[src/rtl/axi_slave_mem.sv]
// AXI4 slave memory model with FIXED/INCR/WRAP bursts, independent read and write engines and per-beat SLVERR.
// Define AXI_SLAVE_MEM_WSTRB_EN to honour wstrb byte lanes; otherwise every good beat writes the full word.
module axi_slave_mem #(
    parameter int ADDR_W = 32,
    parameter int DATA_W = 32,
    parameter int DEPTH  = 16,
    parameter int LEN_W  = 8
) (
    input  logic                aclk,
    input  logic                areset_n,
    input  logic [ADDR_W-1:0]   awaddr,
    input  logic [LEN_W-1:0]    awlen,
    input  logic [2:0]          awsize,
    input  logic [1:0]          awburst,
    input  logic                awvalid,
    output logic                awready,
    input  logic [DATA_W-1:0]   wdata,
    input  logic [DATA_W/8-1:0] wstrb,
    input  logic                wlast,
    input  logic                wvalid,
    output logic                wready,
    output logic [1:0]          bresp,
    output logic                bvalid,
    input  logic                bready,
    input  logic [ADDR_W-1:0]   araddr,
    input  logic [LEN_W-1:0]    arlen,
    input  logic [2:0]          arsize,
    input  logic [1:0]          arburst,
    input  logic                arvalid,
    output logic                arready,
    output logic [DATA_W-1:0]   rdata,
    output logic [1:0]          rresp,
    output logic                rlast,
    output logic                rvalid,
    input  logic                rready
);
    localparam int OFF_W = $clog2(DATA_W / 8);
    localparam int IDX_W = $clog2(DEPTH);
    localparam logic [1:0] OKAY   = 2'b00;
    localparam logic [1:0] SLVERR = 2'b10;

    // Handshake rule on every channel: a transfer happens on the rising edge where valid and ready are both 1;
    // every ready/valid driven here depends on FSM state alone, never combinationally on an input.
    typedef enum logic       {R_IDLE, R_DATA} r_state_t;
    typedef enum logic [1:0] {W_IDLE, W_DATA, W_RESP} w_state_t;

    logic [DATA_W-1:0] mem [DEPTH];

    function automatic logic [ADDR_W-1:0] beat_idx(input logic [ADDR_W-1:0] idx, input logic [LEN_W-1:0] len,
                                                   input logic [1:0] burst, input logic [LEN_W-1:0] beat);
        logic [ADDR_W-1:0] lenx;
        logic [ADDR_W-1:0] beatx;
        lenx  = ADDR_W'(len);
        beatx = ADDR_W'(beat);
        case (burst)
            2'b00:   beat_idx = idx;
            2'b10:   beat_idx = (idx & ~lenx) | ((idx + beatx) & lenx);
            default: beat_idx = idx + beatx;
        endcase
    endfunction

    function automatic logic burst_err(input logic [2:0] size, input logic [1:0] burst, input logic [LEN_W-1:0] len);
        logic wrap_ok;
        wrap_ok   = (len == LEN_W'(1)) || (len == LEN_W'(3)) || (len == LEN_W'(7)) || (len == LEN_W'(15));
        burst_err = (size != 3'(OFF_W)) || (burst == 2'b11) || ((burst == 2'b10) && !wrap_ok);
    endfunction

    // ---------------- read engine ----------------
    r_state_t          r_state, r_state_n;
    logic [ADDR_W-1:0] r_idx;
    logic [LEN_W-1:0]  r_len, r_beat;
    logic [1:0]        r_burst;
    logic              r_berr;
    logic              ld_en, ld_err, r_done;
    logic [ADDR_W-1:0] ld_idx;

    always_comb begin
        r_state_n = r_state;
        ld_en     = 1'b0;
        ld_err    = 1'b0;
        ld_idx    = '0;
        r_done    = 1'b0;
        arready   = (r_state == R_IDLE);
        rvalid    = (r_state == R_DATA);
        rlast     = (r_state == R_DATA) && (r_beat == r_len);
        case (r_state)
            R_IDLE: if (arvalid) begin
                r_state_n = R_DATA;
                ld_en     = 1'b1;
                ld_idx    = araddr >> OFF_W;
                ld_err    = burst_err(arsize, arburst, arlen);
            end
            R_DATA: if (rready) begin
                if (r_beat == r_len) begin
                    r_state_n = R_IDLE;
                    r_done    = 1'b1;
                end else begin
                    ld_en  = 1'b1;
                    ld_idx = beat_idx(r_idx, r_len, r_burst, r_beat + 1'b1);
                    ld_err = r_berr;
                end
            end
            default: r_state_n = R_IDLE;
        endcase
        ld_err = ld_err || (ld_idx >= ADDR_W'(DEPTH));
    end

    // rdata is registered when a beat is presented, so a same-edge write is seen only by later beats.
    always_ff @(posedge aclk) begin
        if (!areset_n) begin
            r_state <= R_IDLE;
            r_idx   <= '0;
            r_len   <= '0;
            r_beat  <= '0;
            r_burst <= 2'b00;
            r_berr  <= 1'b0;
            rdata   <= '0;
            rresp   <= OKAY;
        end else begin
            r_state <= r_state_n;
            if (arready && arvalid) begin
                r_idx   <= araddr >> OFF_W;
                r_len   <= arlen;
                r_burst <= arburst;
                r_berr  <= burst_err(arsize, arburst, arlen);
                r_beat  <= '0;
            end else if (rvalid && rready) begin
                r_beat <= r_beat + 1'b1;
            end
            if (ld_en) begin
                rdata <= ld_err ? '0 : mem[ld_idx[IDX_W-1:0]];
                rresp <= ld_err ? SLVERR : OKAY;
            end else if (r_done) begin
                rdata <= '0;
                rresp <= OKAY;
            end
        end
    end

    // ---------------- write engine ----------------
    w_state_t          w_state, w_state_n;
    logic [ADDR_W-1:0] w_idx, w_cur;
    logic [LEN_W-1:0]  w_len, w_beat;
    logic [1:0]        w_burst;
    logic              w_berr, w_err, w_beat_err;

    always_comb begin
        w_state_n  = w_state;
        awready    = (w_state == W_IDLE);
        wready     = (w_state == W_DATA);
        bvalid     = (w_state == W_RESP);
        bresp      = w_err ? SLVERR : OKAY;
        w_cur      = beat_idx(w_idx, w_len, w_burst, w_beat);
        w_beat_err = w_berr || (w_cur >= ADDR_W'(DEPTH)) || (wlast != (w_beat == w_len));
        case (w_state)
            W_IDLE:  if (awvalid) w_state_n = W_DATA;
            W_DATA:  if (wvalid && (w_beat == w_len)) w_state_n = W_RESP;
            W_RESP:  if (bready) w_state_n = W_IDLE;
            default: w_state_n = W_IDLE;
        endcase
    end

`ifndef AXI_SLAVE_MEM_WSTRB_EN
    logic unused_wstrb;
    assign unused_wstrb = ^wstrb;
`endif

    always_ff @(posedge aclk) begin
        if (!areset_n) begin
            w_state <= W_IDLE;
            w_idx   <= '0;
            w_len   <= '0;
            w_beat  <= '0;
            w_burst <= 2'b00;
            w_berr  <= 1'b0;
            w_err   <= 1'b0;
            for (int i = 0; i < DEPTH; i++) mem[i] <= '0;
        end else begin
            w_state <= w_state_n;
            if (awready && awvalid) begin
                w_idx   <= awaddr >> OFF_W;
                w_len   <= awlen;
                w_burst <= awburst;
                w_berr  <= burst_err(awsize, awburst, awlen);
                w_beat  <= '0;
                w_err   <= 1'b0;
            end else if (wready && wvalid) begin
                w_beat <= (w_beat == w_len) ? '0 : w_beat + 1'b1;
                w_err  <= w_err | w_beat_err;
                if (!w_beat_err) begin
`ifdef AXI_SLAVE_MEM_WSTRB_EN
                    for (int b = 0; b < DATA_W / 8; b++)
                        if (wstrb[b]) mem[w_cur[IDX_W-1:0]][b*8 +: 8] <= wdata[b*8 +: 8];
`else
                    mem[w_cur[IDX_W-1:0]] <= wdata;
`endif
                end
            end
        end
    end
endmodule
[config.mk]
export PLATFORM = asap7
export DESIGN_NAME = axi_slave_mem
export DESIGN_NICKNAME = d
export VERILOG_FILES = /design/src/rtl/axi_slave_mem.sv
export SDC_FILE = /design/constraint.sdc
export NUM_CORES = 1
export LEC_CHECK = 0
export BUFFER_PORTS_ARGS = -buffer_cell BUFx3_ASAP7_75t_R
export CAP_MARGIN = 30
export CORE_UTILIZATION = 30
export CORNER = BC
export CTS_BUF_LIST = BUFx8_ASAP7_75t_R BUFx16f_ASAP7_75t_R
export CTS_CLUSTER_DIAMETER = 5
export DETAILED_ROUTE_END_ITERATION = 8
export HOLD_SLACK_MARGIN = 12.0
export PLACE_DENSITY_LB_ADDON = 0.08
export SLEW_MARGIN = 20
export SYNTH_ARGS = -nofsm -noshare
export SYNTH_HDL_FRONTEND = slang
export SYNTH_SLANG_ARGS = --single-unit
[constraint.sdc]
# times in ps, capacitances in fF
create_clock -name aclk -period 470 [get_ports aclk]
set_input_delay 70.5 -clock aclk [delete_from_list [all_inputs] [get_ports aclk]]
set_output_delay 70.5 -clock aclk [all_outputs]
set_load 1 [all_outputs]
After elaboration in Yosys (flattened, before gate mapping)
Memories as Yosys holds them, arrays and structs flattened.
Index checks and enable logic that the tools add are counted.
{"block": "word_totals", "in_bits": 134, "memories": 1, "romBits": 0, "latchBits": 0, "register_bits": 136, "out_inout_bits": 42, "word_cells": 128, "ram_bits": 512}
{"block": "op_classes", "multipliers": 0, "n_bitwise": 11, "magnitude_cmp": 2, "eq_ne": 24, "mux": 40, "reduce_logical": 31, "div": 0, "addsub": 4, "n_shift": 0}
{"name": "mem", "depth": 16, "word_bits": 32, "rd": 1, "rd_clocked_by_memory_dff": 0, "write_ports": 16, "line_no": "47", "text": "logic [DATA_W-1:0] mem [DEPTH];"}
{"operator": "$mux W32", "count": 6}
{"operator": "$pmux W32 S2", "count": 3}
{"operator": "$and A30 B32 Y32", "count": 2}
{"operator": "$and A32 B8 Y32", "count": 2}
{"operator": "$ge A32 B5 Y1 const B", "count": 2}
{"operator": "$not A8 Y32", "count": 2}
{"operator": "$or A32 B32 Y32", "count": 2}
{"operator": "$add A30 B8 Y31", "count": 2}
{"operator": "$reduce_or A32 Y1", "count": 1}
{"operator": "$mux W30", "count": 1}
{"operator": "$mux W1", "count": 17}
{"operator": "$add A8 B1 Y8 const B", "count": 2}
{"operator": "$eq A8 B1 Y1 const B", "count": 2}
{"operator": "$eq A8 B2 Y1 const B", "count": 2}
{"operator": "$eq A8 B3 Y1 const B", "count": 2}
{"operator": "$eq A8 B4 Y1 const B", "count": 2}
{"operator": "$eq A8 B8 Y1", "count": 2}
{"operator": "$eq A2 B2 Y1 const B", "count": 7}
{"operator": "$mux W2", "count": 7}
{"operator": "$logic_or A1 B1 Y1", "count": 13}
{"operator": "$logic_and A1 B1 Y1", "count": 8}
{"operator": "$mux W8", "count": 1}
{"operator": "$logic_not A2 Y1", "count": 3}
{"operator": "$ne A3 B2 Y1 const B", "count": 2}
{"operator": "13 further kinds", "count": 19}

Depth between registers and ports, before layout
{"block": "depth", "depth_word": 14, "mapped_depth": 16, "depth_no_buf": 13}

Worst setup path before layout
Ideal clock, no wire load.
{"block": "synth_timing", "path_type": "register -> register", "from": "register r_beat[0]", "to": "register rdata[17]", "arrival_ps": 389.7, "required_ps": 454.7, "period_less_slack_ps": 405.0, "path_stages_with_launch": 17, "setup_ps": 15.3, "slack_ps": 65.0, "path_buffers": 4, "path_cell_list": "DFFHQNx1 -> BUFx2 -> BUFx2 -> XNOR2x2 -> FAx1 -> INVx1 -> OA21x2 -> OR4x1 -> AND3x1 -> BUFx2 -> BUFx2 -> OA21x2 -> OA21x2 -> OR4x1 -> AO21x1 -> OR5x1 -> NAND2x1"}
{"block": "synth_between", "elab_chain_cells": 12, "word_cells_on_any_way": 24, "cone_classes": "2 x add/sub; 1 x order compare; 1 x eq/ne; 15 x mux; 2 x bitwise; 2 x reduce/logical; 1 x memory"}
{"element": "start: declaration", "line_no": "71", "text": "logic [LEN_W-1:0] r_len, r_beat;"}
{"element": "start signal: assignment", "line_no": "128", "text": "r_beat <= r_beat + 1'b1;"}
{"element": "$add A8 B1 Y8", "line_no": "99", "text": "ld_idx = beat_idx(r_idx, r_len, r_burst, r_beat + 1'b1);"}
{"element": "$add A30 B8 Y31", "line_no": "57, 58"}
{"element": "$and A32 B8 Y32", "line_no": "57", "text": "2'b10: beat_idx = (idx & ~lenx) | ((idx + beatx) & lenx);"}
{"element": "$or A32 B32 Y32", "line_no": "57"}
{"element": "$pmux W32 S2", "line_no": "55", "text": "case (burst)"}
{"element": "$mux W32", "line_no": "94", "text": "if (r_beat == r_len) begin"}
{"element": "$mux W32", "line_no": "93", "text": "R_DATA: if (rready) begin"}
{"element": "$pmux W32 S2", "line_no": "86", "text": "case (r_state)"}
{"element": "$ge A32 B5 Y1", "line_no": "105", "text": "ld_err = ld_err || (ld_idx >= ADDR_W'(DEPTH));"}
{"element": "$logic_or A1 B1 Y1", "line_no": "105"}
{"element": "$mux W32", "line_no": "131", "text": "rdata <= ld_err ? '0 : mem[ld_idx[IDX_W-1:0]];"}
{"element": "$mux W32", "line_no": "130", "text": "if (ld_en) begin"}
{"element": "end signal: assignment", "line_no": "131"}
{"element": "end: declaration", "line_no": "31", "text": "output logic [DATA_W-1:0] rdata,"}
Several ways; a longest one is shown, not always the timed one.
A chain may end at the register's enable or synchronous reset.

==> results.md <==
- Status: completed
- Total Power: 0.007607 W
- Synthesized area: 548.5 um^2
- Top_reg_cell synth: DFFHQNx1
- RR Startpoint: w_idx[1]
- Layout area overhead: 17.23%
- Starting Density: 30.10%
- XOR/XNOR Fraction of Synth Area: 1.930%
- Post-Synthesis Cells: 3,990
- Switching share of total power: 24.94%
- Switching power: 0.001897 W
- Largest net degree at the start of global routing: 117
- Antenna-violating nets left: 0
- Synth Area per Inst: 0.1375 um^2
- Die area: 2003 um^2
- Cell internal pwr: 0.005709 W
- Layout cell share with drive strength beyond 1: 35.54%
- Post-route setup TNS: 0 ps
- Top cells by area, synth: DFFHQNx1, NOR3x1, AO21x1
- Max Clock Freq: 2170 MHz
- CTS Buf Count: 137
- Hold wc startpoint: wdata[11]
- Seq cells post-synth: 647
- Worst Clk Skew: 13.76 ps
- Post-layout nets: 4,439
- Clock Tree Buf Depth: 3
- Worst Path Required: 541 ps
- R2r endpoint: mem[12][5]
- Complex-gate fraction of the synthesized area: 27.54%
- Simple-gate share of the synthesized area: 27.97%
- Clock slew at reported path FFs: 8 ps
- Total grt overflow: 0
- CTS tree: done
- WL/cell: 3.516 um
- H-tree depth: 4
- Slew Viols, Final: 0
- Final Hold Vio Count: 0
- Max-Cap Viols: 0
- Top cell type's share of synthesized area: 34.40%
- Core ar.: 1822 um^2
- WS Path Type: reg -> reg
- Total Routed Length: 16,910 um
- Logic pwr share: 11.6%
- Clock power frac: 59.7%
- Number of global-route vias before repair: 35,840
- Iteration-0 DRC Markers: 783
- First-pass GRT wire length: 23,740 um
- R2R Setup Slk: 9 ps
- Die X: 44.76 um
- CP arrival: 532 ps
- Warnings, synthesis: 1
- Main combinational cell family by area after synthesis: simple AND/OR/NAND/NOR gates
- Crit Path Max Fanout: 34
- Total GRT Usage: 9.855%
- Tcrit/Tclk final: 98.05%
- Largest area contributor in the netlist: DFFHQNx1
- # rows: 158
- Root buf cell: BUFx16f
- FFs w/ async S/R, synth: 0%
- Rel. slew slack: 24.19%
- Vias per cell: 8.428
- Flop pwr share: 28.8%
- CP startpoint: w_idx[1]
- Worst-Skew Late Latency: 85 ps
- Vias post-DR: 40,520
- DRC: 0
- Sequential area share after synthesis: 34.40%
- Router iterations before antenna repair: 6
- Hpwl dp: 10,980 um
- LEAKAGE: 427.6 nW
- Gp weighted congestion: 0.5594
- Antenna cell count: 0
- Ports: 176
- Worst vdd ir: 0.004473 V
- Yosys cell types: 45
- CP endpoint: mem[12][5]
- Tmin final: 460.8 ps
- Port Buffer Count: 165
- CP endpoint kind: flip-flop
- Die Y: 44.76 um
- Post-synthesis adder-cell area fraction: 0.1223%
- Final Setup Violations: 0
- Actual slew at the worst max-slew pin: 242.6 ps
- Worst R2R Path Depth: 14
- HP Class: in -> reg
- Startpoint type of the worst setup path: flip-flop
- Sink Count: 647
- Pwr per Cell Area: 11,830 nW/um^2
[power by group through the flow]
| stage | sequential (W) | clock, W | combinational, W |
|---|---|---|---|
| after detailed placement | 0.00223 | 0 | 0.000835 |
| after global routing | 0.00219 | 0.00468 | 0.000918 |
| final | 0.00219 | 0.00454 | 0.000879 |
| after floorplan | 0.00221 | 0 | 0.000650 |
| after CTS | 0.00219 | 0.00458 | 0.000881 |
| after global placement | 0.00223 | 0 | 0.000834 |
[synthesized netlist by cell type (3+ instances only)]
master    number
OR5x1         55
XNOR2x2       30
OR4x1         77
AND5x1        23
AO31x2         5
OA22x2       101
OA21x2       167
AND3x1        55
DFFHQNx1     647
AND2x2        94
BUFx2        357
AO21x1       654
XOR2x2        36
BUFx4f        10
OR3x1         88
AND4x1        42
AO22x1         8
AO211x2       32
OA222x2        3
OA31x2         7
BUFx4          4
AOI211x1      69
BUFx6f        30
INVx1        203
AOI22x1        4
NOR2x1        25
OR2x2         66
OA211x2      160
NAND2x1      223
AO221x1        3
BUFx3         34
AO32x1        42
OAI21x1       23
OAI22x1       34
NOR3x1       519
AOI21x1       46
[logic make-up (layout without fill, tap and decap cells)]
family | count (synthesis) | in the layout
AO/OA/AOI/OAI | 1361 | 1361
XOR/XNOR | 66 | 66
adder cells (fa/ha/maj) | 4 | 4
buffers and inverters | 640 | 1061
flip-flops | 647 | 647
other | 1 | 2
AND/OR/NAND/NOR | 1271 | 1271
[critical path, stage by stage, from the launching register on]
cell,delay (ps)
DFFHQNx1,39
INVx1,19
FAx1,22
MAJx2,29
OA21x2,21
OA31x2,25
OR5x1,34
XNOR2x2,21
AND5x1,30
AND5x2,40
BUFx3,26
AND5x2,42
BUFx24,27
NOR3x1,23
AO21x1,19
[layer usage]
layer / part of all wire [%] / wire, um / global-route usage (%)
M3: 49 / 8208 / 20.05
M2: 44 / 7369 / 23.88
M7: 0 / 0 / 0
M4: 5.6 / 949 / 2.079
M5: 2.2 / 379 / 1.817
M6: 0.0059 / 1 / 0
[worst min path at each step]
stage	to	slack (ps)	depth (start not counted)
after floorplan	w_err	44	2
after global placement	w_err	46	2
after detailed placement	w_err	46	2
after CTS	mem[14][30]	12	3
after global routing	mem[4][16]	26	3
final	mem[15][11]	29	3
[flip-flops by register name, indices dropped and copies added (netlist names)]
register	cells
r_len	8
rdata	32
mem	512
w_len	8
w_berr	1
r_beat	8
r_idx	30
r_berr	1
w_state	2
r_burst	2
w_burst	2
rresp	1
w_idx	30
w_beat	8
w_err	1
rvalid	1
[cells in the final DEF (no fill, tap or decap), types with 30 or more instances in the layout]
cell type / count
OA22x2: 101
AND4x1: 42
AND3x1: 53
INVx1: 222
OA21x2: 167
XNOR2x2: 30
BUFx3: 309
NAND2x1: 220
XOR2x2: 36
AO32x1: 42
BUFx2: 225
OR3x1: 88
AO211x2: 32
OA211x2: 160
OAI22x1: 34
AND2x2: 94
AOI211x1: 69
DFFHQNx1: 647
BUFx6f: 67
OR5x1: 55
OR4x1: 77
OR2x2: 66
BUFx16f: 156
NOR3x1: 519
AO21x1: 653
AOI21x1: 46
[layout make-up]
class / count / area (um^2)
Multi-Input combinational cell: 2702 / 318.9
Timing Repair Buffer: 610 / 56.56
Sequential cell: 647 / 188.7
Clock buffer: 173 / 52.28
Tap cell: 396 / 11.55
Tie cell: 2 / 0.08748
Clock inverter: 75 / 6.124
Fill cell: 8529 / 1179
Inverter: 203 / 8.908
[metrics by stage]
| step | hold slack, ps | instances | util, % | setup slack (ps) | instance area, um^2 |
|---|---|---|---|---|---|
| floorplan | 43.71 | 3991 | - | 65.04 | 548.5 |
| global placement | 45.63 | 4324 | 31.07 | 16.21 | 566.1 |
| detailed placement | 45.79 | 4326 | 31.10 | 17.70 | 566.7 |
| CTS | 12.03 | 4799 | 35.21 | 5.360 | 641.5 |
| global route | 25.59 | 4808 | 35.29 | -0.5386 | 643.0 |
| finish | 29.48 | 4808 | 35.29 | 9.179 | 643.0 |
[timing repair]
| item | CTS | global route |
|---|---|---|
| setup buffers | 0 | 6 |
| hold buffers | 225 | 0 |
| gates resized for setup | 0 | 0 |
| endpoints found under the setup margin | 0 | 17 |
| endpoints found under the hold margin | 556 | 0 |
(Power assumes the default switching activity.)
